===== config.mk =====
export PLATFORM = asap7
export DESIGN_NAME = ifu_fetch
export DESIGN_NICKNAME = d
export VERILOG_FILES = /design/src/rtl/ifu_fetch.sv
export SDC_FILE = /design/constraint.sdc
export NUM_CORES = 1
export LEC_CHECK = 0
export BUFFER_PORTS_ARGS = -buffer_cell BUFx2_ASAP7_75t_R
export CAP_MARGIN = 20
export CORE_MARGIN = 3
export CORE_UTILIZATION = 52
export CORNER = BC
export CTS_BUF_LIST = BUFx4_ASAP7_75t_R
export DETAILED_ROUTE_END_ITERATION = 8
export PLACE_DENSITY = 0.84
export SYNTH_ARGS = -nofsm -noshare
export SYNTH_HDL_FRONTEND = slang
export SYNTH_SLANG_ARGS = --single-unit

===== constraint.sdc =====
# times in ps, capacitances in fF
create_clock -name clk -period 290 [get_ports clk]
set_clock_uncertainty 5 [all_clocks]
set_input_delay 14.5 -clock clk [delete_from_list [all_inputs] [get_ports clk]]
set_output_delay 14.5 -clock clk [all_outputs]
set_load 2 [all_outputs]

===== src/rtl/ifu_fetch.sv =====
// rtl/ifu_fetch.sv - instruction fetch unit between the core PC and instruction memory
//
// Takes a fetch request from the core, issues one word read to instruction
// memory, waits a bounded number of cycles for the response and holds the
// result for the core until it is accepted. A redirect (flush) drops any
// in-flight or held fetch, a misaligned PC faults without touching memory,
// and a missing response faults after TIMEOUT cycles.
//
// Ports
//   clk, rst          clock (rising edge), asynchronous active-high reset
//   pc, fetch_en      fetch address and request from the core
//   flush             redirect: drop in-flight or held fetch
//   inst_valid        inst / inst_pc / fault / fault_cause valid to the core
//   inst, inst_pc     fetched word (0 on fault) and the address it came from
//   inst_ready        core accepts the held instruction
//   fault             fetch faulted (qualified by inst_valid)
//   fault_cause       01 misaligned, 10 bus error, 11 timeout, 00 none
//   mem_req_valid     read request valid
//   mem_req_addr      word-aligned read address
//   mem_req_ready     memory accepts the request
//   mem_rsp_valid     read data valid (always accepted)
//   mem_rsp_data      read data
//   mem_rsp_err       bus error, qualified by mem_rsp_valid
//   busy              unit is not idle

module ifu_fetch #(
    parameter logic [31:0] RESET_PC = 32'h8000_0000,
    parameter logic [7:0]  TIMEOUT  = 8'd255
) (
    input  logic        clk,
    input  logic        rst,
    input  logic [31:0] pc,
    input  logic        fetch_en,
    input  logic        flush,
    output logic        inst_valid,
    output logic [31:0] inst,
    output logic [31:0] inst_pc,
    input  logic        inst_ready,
    output logic        fault,
    output logic [1:0]  fault_cause,
    output logic        mem_req_valid,
    output logic [31:0] mem_req_addr,
    input  logic        mem_req_ready,
    input  logic        mem_rsp_valid,
    input  logic [31:0] mem_rsp_data,
    input  logic        mem_rsp_err,
    output logic        busy
);

    typedef enum logic [1:0] {
        ST_IDLE = 2'd0,
        ST_REQ  = 2'd1,
        ST_WAIT = 2'd2,
        ST_HOLD = 2'd3
    } state_t;

    localparam logic [1:0] CAUSE_NONE     = 2'b00;
    localparam logic [1:0] CAUSE_MISALIGN = 2'b01;
    localparam logic [1:0] CAUSE_BUS_ERR  = 2'b10;
    localparam logic [1:0] CAUSE_TIMEOUT  = 2'b11;

    state_t      state_q;
    state_t      state_d;

    logic [31:0] addr_q;
    logic [31:0] inst_q;
    logic        fault_q;
    logic [1:0]  cause_q;
    logic [7:0]  cnt_q;
    logic        discard_q;

    logic        misaligned;
    logic        take_pc;
    logic        timeout_hit;
    logic        wait_done;
    logic        drop;

    assign misaligned = (pc[1:0] != 2'b00);

    // A new PC is captured from IDLE, or from HOLD when the core accepts the
    // held instruction and asks for the next one in the same cycle. A flush
    // in that cycle suppresses the capture; the core re-requests afterwards.
    assign take_pc = fetch_en && !flush &&
                     ((state_q == ST_IDLE) ||
                      ((state_q == ST_HOLD) && inst_ready));

    assign timeout_hit = (cnt_q == TIMEOUT);

    // WAIT ends on a response or on timeout; a response wins if both coincide.
    assign wait_done = (state_q == ST_WAIT) && (mem_rsp_valid || timeout_hit);

    // A flush arriving in the same cycle as the response drops it as well.
    assign drop = discard_q || flush;

    // ------------------------------------------------------------------
    // State register
    // ------------------------------------------------------------------
    always_ff @(posedge clk or posedge rst) begin
        if (rst) begin
            state_q <= ST_IDLE;
        end else begin
            state_q <= state_d;
        end
    end

    // ------------------------------------------------------------------
    // Next-state logic
    // ------------------------------------------------------------------
    always_comb begin
        state_d = state_q;
        case (state_q)
            ST_IDLE: begin
                if (take_pc) begin
                    state_d = misaligned ? ST_HOLD : ST_REQ;
                end
            end
            ST_REQ: begin
                // The request is never withdrawn once raised, even on flush;
                // the discard flag takes care of the answer.
                if (mem_req_ready) begin
                    state_d = ST_WAIT;
                end
            end
            ST_WAIT: begin
                if (wait_done) begin
                    state_d = drop ? ST_IDLE : ST_HOLD;
                end
            end
            ST_HOLD: begin
                if (flush) begin
                    state_d = ST_IDLE;
                end else if (inst_ready) begin
                    if (take_pc) begin
                        state_d = misaligned ? ST_HOLD : ST_REQ;
                    end else begin
                        state_d = ST_IDLE;
                    end
                end
            end
            default: state_d = ST_IDLE;
        endcase
    end

    // ------------------------------------------------------------------
    // Output decode: everything is driven from registers only
    // ------------------------------------------------------------------
    always_comb begin
        inst_valid    = 1'b0;
        inst          = 32'd0;
        fault         = 1'b0;
        fault_cause   = CAUSE_NONE;
        mem_req_valid = 1'b0;
        inst_pc       = addr_q;
        mem_req_addr  = {addr_q[31:2], 2'b00};
        busy          = (state_q != ST_IDLE);
        case (state_q)
            ST_REQ: begin
                mem_req_valid = 1'b1;
            end
            ST_HOLD: begin
                inst_valid  = 1'b1;
                inst        = inst_q;
                fault       = fault_q;
                fault_cause = cause_q;
            end
            default: begin
            end
        endcase
    end

    // ------------------------------------------------------------------
    // Datapath: fetch address, held result, wait counter, discard flag
    // ------------------------------------------------------------------
    always_ff @(posedge clk or posedge rst) begin
        if (rst) begin
            addr_q    <= RESET_PC;
            inst_q    <= 32'd0;
            fault_q   <= 1'b0;
            cause_q   <= CAUSE_NONE;
            cnt_q     <= 8'd0;
            discard_q <= 1'b0;
        end else begin
            if (take_pc) begin
                addr_q <= pc;
                if (misaligned) begin
                    inst_q  <= 32'd0;
                    fault_q <= 1'b1;
                    cause_q <= CAUSE_MISALIGN;
                end
            end

            if ((state_q == ST_REQ) && mem_req_ready) begin
                cnt_q <= 8'd0;
            end else if (state_q == ST_WAIT) begin
                cnt_q <= cnt_q + 8'd1;
            end

            if (wait_done && !drop) begin
                if (mem_rsp_valid) begin
                    inst_q  <= mem_rsp_err ? 32'd0 : mem_rsp_data;
                    fault_q <= mem_rsp_err;
                    cause_q <= mem_rsp_err ? CAUSE_BUS_ERR : CAUSE_NONE;
                end else begin
                    inst_q  <= 32'd0;
                    fault_q <= 1'b1;
                    cause_q <= CAUSE_TIMEOUT;
                end
            end

            // Discard lives from the flush until the outstanding read resolves.
            if (wait_done) begin
                discard_q <= 1'b0;
            end else if (flush && ((state_q == ST_REQ) || (state_q == ST_WAIT))) begin
                discard_q <= 1'b1;
            end
        end
    end

endmodule

==> results of run 1 <==
## worst max path at each step
stage	start	end	slack, ps
after floorplan	rst	inst_pc[31]	66
after global placement	cnt_q[0]	inst_q[7]	67
after global routing	state_q[0]	inst[13]	35
final	state_q[0]	inst[17]	34
after detailed placement	cnt_q[0]	inst_q[21]	65
after CTS	state_q[0]	inst[20]	46
## synth_stat cells (6+ instances only)
cell / count
AND2x2: 37
AO21x1: 37
AO32x1: 32
INVx1: 76
NAND2x1: 6
OA21x2: 34
DFFASRHQNx1: 78
OAI21x1: 11
BUFx2: 48
## worst max-delay path, stage by stage (launching register included)
cell,delay [ps]
DFFASRHQNx1,67
OR2x2,35
INVx1,14
BUFx6f,19
AND2x2,23
BUFx2,15
## repair_timing
| item | 4_1_cts | 5_1_grt |
|---|---|---|
| hold endpoints to repair | 100 | 52 |
| setup endpoints to repair | 0 | 0 |
| hold buffers | 141 | 58 |
## cell families after synthesis
group,share of synthesized area
flops,0.517
xor+xnor,0.00280
other cells,0.00153
buf+inv,0.137
compound gates,0.231
simple gates,0.111
## state kept, by name, summed over array words and instances (netlist names)
register   cells
fault_q        1
state_q        2
inst_pc       32
inst_q        32
cause_q        2
cnt_q          8
discard_q      1
## stage by stage
stage / cell area [µm²] / instances / hold WS, ps
2_1_floorplan: 60.6 / 488 / 4.96
3_3_place_gp: 71.7 / 684 / 19.3
3_5_place_dp: 71.7 / 684 / 19.7
4_1_cts: 83.5 / 841 / -25.0
5_1_grt: 87.8 / 899 / 0.651
6_report: 87.8 / 899 / 1.73
## power by group
| part | leakage (nW) | internal (mW) | switching, mW |
|---|---|---|---|
| clock network | 1.13 | 0.117 | 0.134 |
| registers | 8.76 | 0.620 | 0.0881 |
| logic | 33.6 | 0.647 | 0.625 |
| total | 43.5 | 1.38 | 0.847 |
## final cells by class
type,count,area share
Inverter,77,0.0387
Tap cell,74,0.0246
Clock buffer,14,0.0163
Timing Repair Buffer,378,0.317
Tie cell,80,0.0399
Multi-Input combinational cell,196,0.225
Clock inverter,2,0.00133
Sequential cell,78,0.337
## routing by layer
layer | up-vias | GRT usage
M7 | - | 0
M4 | 58 | 0.0811
M2 | 2962 | 0.155
M1 | 2060 | -
M3 | 589 | 0.153
M5 | 0 | 0.0221
M6 | 0 | 0
==> summary.md, run 1 <==
| Metric | Value |
|---|---|
| Status | finished clean |
| Max Cap Violations | 0 |
| Worst-path fanout max | 33 |
| Netlist cell types | 30 |
| Layout cell share with drive strength beyond 1 | 0.584 |
| Worst EP required | 271 ps |
| Final worst path period share | 0.883 |
| Crit end category | primary output |
| Setup Fix Bufs, Post-CTS | 0 |
| Reg-to-reg setup timing slack | 41 ps |
| R2r worst-path depth | 5 |
| Final Util | 0.843 |
| Area Overhead vs Synth | 53.4% |
| Mapped Cells | 410 |
| Most frequent cells in the layout | BUFx2 (370), DFFASRHQNx1 (78), TIEHIx1 (78) |
| Vias per cell | 6.31 |
| Min-delay worst type | primary input to flop |
| Total Routing Usage GR | 0.0831 |
| Post_cts resized | 0 |
| GP Congestion | 0.545 |
| Post-synth top area cell | DFFASRHQNx1 |
| Final Hold Fails | 0 |
| M2 wire length | 586 µm |
| Startpoint types | flop |
| Worst-Margin Slew | 153 ps |
| FP Rows | 37 |
| Final nets | 892 |
| Post-synthesis cell area | 57.2 µm² |
| Core area | 104 µm² |
| IO Pins | 174 |
| RSZ-0062 raised after global routing | false |
| Yosys warns | 1 |
| Level count of the clock H-tree | 3 |
| Largest net degree at the start of global routing | 48 |
| Clock sink count | 78 |
| Clk buf depth | 2 |
| Area occupied by registers | 29.6 µm² |
| CTS tree | built |
| Fill cells | 391 |
| GRT overflow | 0 |
| Detailed router's first-iteration violation count | 143 |
| Pwr Density | 25400 nW/µm² |
| Hold Crit Depth | 4 |
| Wire length on M3 | 939 µm |
| TritonCTS buffer count | 9 |
| Most area-consuming cells after synthesis | DFFASRHQNx1 (52%), AO32x1 (6.5%), BUFx2 (6.1%) |
| Setup TNS | 0 ps |
| Ant. Diodes | 0 |
| Arrival @ worst endpoint | 237 ps |
| First-pass GRT wire length | 2840 µm |
| Top sig layer | M5 |
| Root Driver | BUFx4 |
| FMAX | 3910 MHz |
| Synth top area share | 0.517 |
| Seq cells post-synth | 78 |
| Syn_area_per_cell | 0.140 µm² |
| Leak | 43.5 nW |
| Die ar. | 272 µm² |
| Max-slew violation count | 0 |
| FF-to-FF End | inst_q[13] |
| Share of the yosys chip area belonging to registers | 0.517 |
| Setup WS post-layout | 33.9 ps |
| Starting Density | 0.550 |
| WL M4 | 483 µm |
| PortBufs | 171 |
| Vias in the first global route | 5097 |
| HPWL Detailed | 1300 µm |
| Total power | 2.23 mW |
| Avg WL per Cell | 2.30 µm |
| Die span in x | 16.5 µm |
| Final setup vio count | 0 |
| Hold endpoint | discard_q |
| Maximum vdd ir drop | 8910 µV |
| Worst reg2reg path startpoint | cnt_q[0] |
| Most common cell after layout, fill and taps aside | BUFx2 |
| Via count | 5669 |
| Fin crit period | 256 ps |
| Skew-Pair Late Insertion Delay | 47 ps |
| ANT nets after route | 0 |
| Worst setup path class | flop to primary output |
| Dpl ws | 64.8 ps |
| HP Start | flush |
| Post-synth top flop | DFFASRHQNx1 |
| DRC | 0 |
| Clock Pin Slew Worst Setup and Hold Paths | 18 ps |
| 1st-pass router iterations | 4 |
| Die Span Y | 16.5 µm |
| Area of the multi-input gates | 19.7 µm² |
| Max transition margin | 0.521 |
| Ys async rst share | 1.00 |
| Post-Route WL | 2070 µm |
Note: power is estimated with default switching activity, not from simulation.
==> run 2: changes to the inputs <==
==> constraint.sdc (replaced) <==
# times in ps, capacitances in fF
create_clock -name clk -period 255 [get_ports clk]
set_clock_uncertainty 5 [all_clocks]
set_input_delay 12.75 -clock clk [delete_from_list [all_inputs] [get_ports clk]]
set_output_delay 12.75 -clock clk [all_outputs]
set_load 2 [all_outputs]
==> summary.md, run 2 (synthesis gave the netlist of run 1 again) <==
| Metric | Value |
|---|---|
| Status | finished clean (unchanged) |
| Avg WL per Cell | 2.30 µm (about the same) |
| ANT nets after route | 0 (unchanged) |
| Largest net degree at the start of global routing | 34 (was 48) |
| Non-Filler Instances | 908 (was 899) |
| Min-delay worst type | primary input to flop (unchanged) |
| PortBufs | 171 (unchanged) |
| TritonCTS buffer count | 9 (unchanged) |
| Via count | 5656 (was 5669) |
| CTS tree | built (unchanged) |
| Starting Density | 0.550 (unchanged) |
| Vias per cell | 6.23 (was 6.31) |
| Max-slew violation count | 0 (unchanged) |
| Layout cell share with drive strength beyond 1 | 0.590 (was 0.584) |
| FMAX | 4040 MHz |
| Wire length on M3 | 950 µm (was 939 µm) |
| Core area | 104 µm² (unchanged) |
| Final nets | 902 (was 892) |
| Die Span Y | 16.5 µm (unchanged) |
| Arrival @ worst endpoint | 230 ps (was 237 ps) |
| Worst-Margin Slew | 86.5 ps (was 153 ps) |
| Level count of the clock H-tree | 3 (unchanged) |
| Total Routing Usage GR | 0.0801 (was 0.0831) |
| HPWL Detailed | 1330 µm (was 1300 µm) |
| Inst Count DP | 686 (was 684) |
| Fin crit period | 248 ps |
| Die ar. | 272 µm² (unchanged) |
| GP Congestion | 0.544 (was 0.545) |
| Final worst path period share | 0.972 |
| First-pass GRT wire length | 2750 µm (was 2840 µm) |
| Clock sink count | 78 (unchanged) |
| Skew-Pair Late Insertion Delay | 46 ps (was 47 ps) |
| Leak | 43.8 nW (was 43.5 nW) |
| Detailed router's first-iteration violation count | 164 (was 143) |
| Crit end category | primary output (unchanged) |
| GRT overflow | 0 (unchanged) |
| Worst-path fanout max | 22 (was 33) |
| IO Pins | 174 (unchanged) |
| Setup TNS | 0 ps (unchanged) |
| WL M4 | 474 µm (was 483 µm) |
| Area Overhead vs Synth | 54.3% (was 53.4%) |
| Vias in the first global route | 5118 (was 5097) |
| Post-Route WL | 2090 µm (was 2070 µm) |
| FP Rows | 37 (unchanged) |
| Max transition margin | 0.730 (was 0.521) |
| Clk buf depth | 2 (unchanged) |
| R2r worst-path depth | 6 (was 5) |
| Worst EP required | 237 ps (was 271 ps) |
| Most frequent cells in the layout | BUFx2 (377), DFFASRHQNx1 (78), TIEHIx1 (78) (was BUFx2 (370), DFFASRHQNx1 (78), TIEHIx1 (78)) |
| Root Driver | BUFx4 (unchanged) |
| Most common cell after layout, fill and taps aside | BUFx2 (unchanged) |
| Ant. Diodes | 0 (unchanged) |
| Maximum vdd ir drop | 9520 µV (was 8910 µV) |
| Hold Crit Depth | 5 (was 4) |
| Max Cap Violations | 0 (unchanged) |
| DRC | 0 (unchanged) |
| Clock Pin Slew Worst Setup and Hold Paths | 18 ps (about the same) |
| Final Hold Fails | 0 (unchanged) |
| M2 wire length | 584 µm (was 586 µm) |
| RSZ-0062 raised after global routing | false (unchanged) |
| Startpoint types | flop (unchanged) |
| Pwr Density | 28700 nW/µm² (was 25400 nW/µm²) |
| 1st-pass router iterations | 4 (unchanged) |
| Final setup vio count | 0 (unchanged) |
| Worst setup path class | flop to primary output (unchanged) |
| Die span in x | 16.5 µm (unchanged) |
## run 2: cell count changes in the layout (fill, tap and decap cells not counted)
| cell | before | now |
|---|---|---|
| BUFx3 | 5 | 10 |
| INVx2 | 4 | 6 |
| BUFx6f | 3 | 1 |
| BUFx2 | 370 | 377 |
| BUFx4 | 14 | 12 |
| INVx1 | 75 | 74 |
## run 2: final timing paths
path	from	endpoint	slack [ps]
min in group asynchronous	rst	state_q[1]	8
min	mem_rsp_err	cause_q[1]	3
max	state_q[1]	inst[14]	7
max reg2reg	state_q[1]	inst_q[27]	15
max in group asynchronous	rst	inst_q[21]	176
min reg2reg	fault_q	fault_q	38
## run 2: layout make-up
| type | instances | area (µm²) |
|---|---|---|
| multi-input cells | 196 | 19.7 |
| well taps | 74 | 2.16 |
| inverters | 77 | 3.41 |
| repair buffers | 388 | 28.5 |
| fillers | 374 | 15.8 |
| tie cells | 80 | 3.50 |
| flip-flops and latches | 78 | 29.6 |
| clock inverters | 3 | 0.175 |
| clock buffers | 12 | 1.22 |
## run 2: critical path, cell delays in order, from the launching register on
cell,delay [ps]
DFFASRHQNx1,63
OR2x2,33
INVx2,22
BUFx6f,23
AND2x2,19
BUFx2,16
## run 2: what timing repair did
item / in CTS / in global routing
hold buffers: 141 / 65
endpoints found under the hold margin: 93 / 46
setup buffers: 1 / 0
endpoints found under the setup margin: 22 / 0
gates resized for setup: 1 / 0
## run 2: stage by stage
stage / power, mW / worst slack [ps] / utilization / hold slack, ps / area [µm²]
CTS: 2.41 / 12.1 / 0.802 / -27.0 / 83.5
floorplan: 1.74 / 32.3 / - / 3.21 / 60.6
finish: 2.53 / 7.21 / 0.848 / 2.57 / 88.3
global route: 2.61 / 1.04 / 0.848 / 3.61 / 88.3
detailed placement: 1.99 / 33.1 / 0.689 / 17.7 / 71.8
global placement: 1.97 / 35.7 / 0.689 / 17.8 / 71.8
## run 2: where the power goes
group	total [mW]	internal (mW)	switching [mW]
Combinational	1.47	0.745	0.726
Sequential	0.798	0.705	0.0931
Clock	0.265	0.116	0.150
Total	2.53	1.56	0.969
## run 2: per-layer routing
layer / vias to the layer above / track usage / share of wire
M4: 69 / 0.0779 / 0.23
M5: 0 / 0.0276 / 0.038
M7: - / 0 / 0
M6: 0 / 0 / 0
M1: 2079 / - / -
M3: 568 / 0.145 / 0.46
M2: 2940 / 0.148 / 0.28
==> run 3: changes to the inputs <==
--- a/config.mk
+++ b/config.mk
@@ -7,12 +7,14 @@
 export LEC_CHECK = 0
 export BUFFER_PORTS_ARGS = -buffer_cell BUFx2_ASAP7_75t_R
 export CAP_MARGIN = 20
+export CORE_ASPECT_RATIO = 0.7
 export CORE_MARGIN = 3
 export CORE_UTILIZATION = 52
 export CORNER = BC
 export CTS_BUF_LIST = BUFx4_ASAP7_75t_R
 export DETAILED_ROUTE_END_ITERATION = 8
 export PLACE_DENSITY = 0.84
+export SKIP_CTS_REPAIR_TIMING = 1
 export SYNTH_ARGS = -nofsm -noshare
 export SYNTH_HDL_FRONTEND = slang
 export SYNTH_SLANG_ARGS = --single-unit
==> summary.md, run 3 (synthesis gave the netlist of run 1 again) <==
| Metric | Value |
|---|---|
| Status | finished with violations (was finished clean) |
| Failing checks | negative hold slack |
| First-pass GRT wire length | 2380 µm (was 2750 µm) |
| Root Driver | BUFx4 (unchanged) |
| HPWL Detailed | 1330 µm (about the same) |
| Startpoint types | flop (unchanged) |
| Total power | 2.42 mW (was 2.53 mW) |
| Die span in x | 18.5 µm (was 16.5 µm) |
| Avg WL per Cell | 2.24 µm (was 2.30 µm) |
| Fin crit period | 241 ps (was 248 ps) |
| M2 wire length | 474 µm (was 584 µm) |
| Layout cell share with drive strength beyond 1 | 0.555 (was 0.590) |
| Die ar. | 274 µm² (was 272 µm²) |
| Die Span Y | 14.8 µm (was 16.5 µm) |
| Leak | 41.0 nW (was 43.8 nW) |
| CTS tree | built (unchanged) |
| Vias per cell | 6.30 (was 6.23) |
| Starting Density | 0.548 (was 0.550) |
| Post-Route WL | 1870 µm (was 2090 µm) |
| Clk buf depth | 2 (unchanged) |
| Via count | 5247 (was 5656) |
| Crit end category | primary output (unchanged) |
| RSZ-0062 raised after global routing | false (unchanged) |
| TritonCTS buffer count | 9 (unchanged) |
| Worst-Margin Slew | 91.3 ps (was 86.5 ps) |
| Wire length on M3 | 863 µm (was 950 µm) |
| Ant. Diodes | 0 (unchanged) |
| Clock Pin Slew Worst Setup and Hold Paths | 18 ps (about the same) |
| Total Routing Usage GR | 0.0707 (was 0.0801) |
| Final Hold Fails | 49 (was 0) |
| Core area | 104 µm² (about the same) |
| Area Overhead vs Synth | 45.6% (was 54.3%) |
| FP Rows | 31 (was 37) |
| DRC | 0 (unchanged) |
| FMAX | 4140 MHz (was 4040 MHz) |
| Level count of the clock H-tree | 3 (unchanged) |
| GP Congestion | 0.538 (was 0.544) |
| Final hold slack | -28.0 ps (was 2.57 ps) |
| Worst EP required | 237 ps (about the same) |
| ANT nets after route | 0 (unchanged) |
| Max Cap Violations | 0 (unchanged) |
| PortBufs | 171 (unchanged) |
| Max-slew violation count | 0 (unchanged) |
| Cell area after placement | 71.6 µm² (was 71.8 µm²) |
| Final worst path period share | 0.947 (was 0.972) |
| IO Pins | 174 (unchanged) |
| Setup TNS | 0 ps (unchanged) |
| WL M4 | 327 µm (was 474 µm) |
| Clock sink count | 78 (unchanged) |
| Max transition margin | 0.715 (was 0.730) |
| Post-route design area | 83.3 µm² (was 88.3 µm²) |
| Final nets | 839 (was 902) |
| Pwr Density | 29000 nW/µm² (was 28700 nW/µm²) |
| Largest net degree at the start of global routing | 39 (was 34) |
| GRT overflow | 0 (unchanged) |
| Worst-path fanout max | 24 (was 22) |
| Worst setup path class | flop to primary output (unchanged) |
| Min-delay worst type | primary input to flop (unchanged) |
| Skew-Pair Late Insertion Delay | 48 ps (was 46 ps) |
| Most frequent cells in the layout | BUFx2 (312), DFFASRHQNx1 (78), TIEHIx1 (78) (was BUFx2 (377), DFFASRHQNx1 (78), TIEHIx1 (78)) |
| Arrival @ worst endpoint | 224 ps (was 230 ps) |
| Vias in the first global route | 4120 (was 5118) |
| Maximum vdd ir drop | 7180 µV (was 9520 µV) |
| Most common cell after layout, fill and taps aside | BUFx2 (unchanged) |
| Detailed router's first-iteration violation count | 186 (was 164) |
| Final setup vio count | 0 (unchanged) |
| 1st-pass router iterations | 4 (unchanged) |
## run 3: cell types whose count changed in the layout (fill, tap and decap cells not counted), sizes merged
cell  delta
INV      +3
BUF     -66
## run 3: per-layer routing
layer	track usage	part of all wire	up-vias
M1	-	-	1953
M2	0.119	0.25	2665
M3	0.120	0.46	501
M4	0.0665	0.18	128
M5	0.0497	0.11	0
M6	0	0	0
M7	0	0	-
## run 3: final cells by class
| class | instances | area [µm²] |
|---|---|---|
| Fill cell | 445 | 21.1 |
| Timing Repair Buffer | 325 | 24.0 |
| Inverter | 77 | 3.40 |
| Clock buffer | 9 | 0.919 |
| Tap cell | 62 | 1.81 |
| Sequential cell | 78 | 29.6 |
| Multi-Input combinational cell | 196 | 19.7 |
| Tie cell | 80 | 3.50 |
| Clock inverter | 6 | 0.394 |
## run 3: report_power, final
part,internal [mW],leakage [nW],switching [mW]
combinational,0.689,31.3,0.686
sequential,0.704,8.76,0.0824
clock,0.0941,0.930,0.160
## run 3: worst paths after layout
check                           slack, ps       start  cells after the start         end
worst min register to register         37     fault_q                      1     fault_q
worst max register to register         18  state_q[1]                      7  inst_q[12]
worst min-delay path                  -28       pc[4]                      2  inst_pc[4]
min in group asynchronous             -26         rst                      2   inst_q[5]
worst max-delay path                   14  state_q[1]                      5    inst[31]
max in group asynchronous             200         rst                      3    cnt_q[4]
## run 3: through the flow
stage | hold WS, ps | setup WS, ps | utilization | std cells
after floorplan | 3.21 | 32.3 | - | 488
after global placement | 17.8 | 40.0 | 0.685 | 675
after detailed placement | 18.5 | 37.2 | 0.685 | 675
after CTS | -33.9 | -8.57 | 0.698 | 690
after global routing | -30.4 | 7.73 | 0.798 | 833
final | -28.0 | 13.6 | 0.798 | 833
## run 3: critical path: stages, from the launching register on
cell and delay [ps]:
DFFASRHQNx1 46, OR2x2 28, INVx1 32, BUFx6f 26, AND2x2 19, BUFx2 15
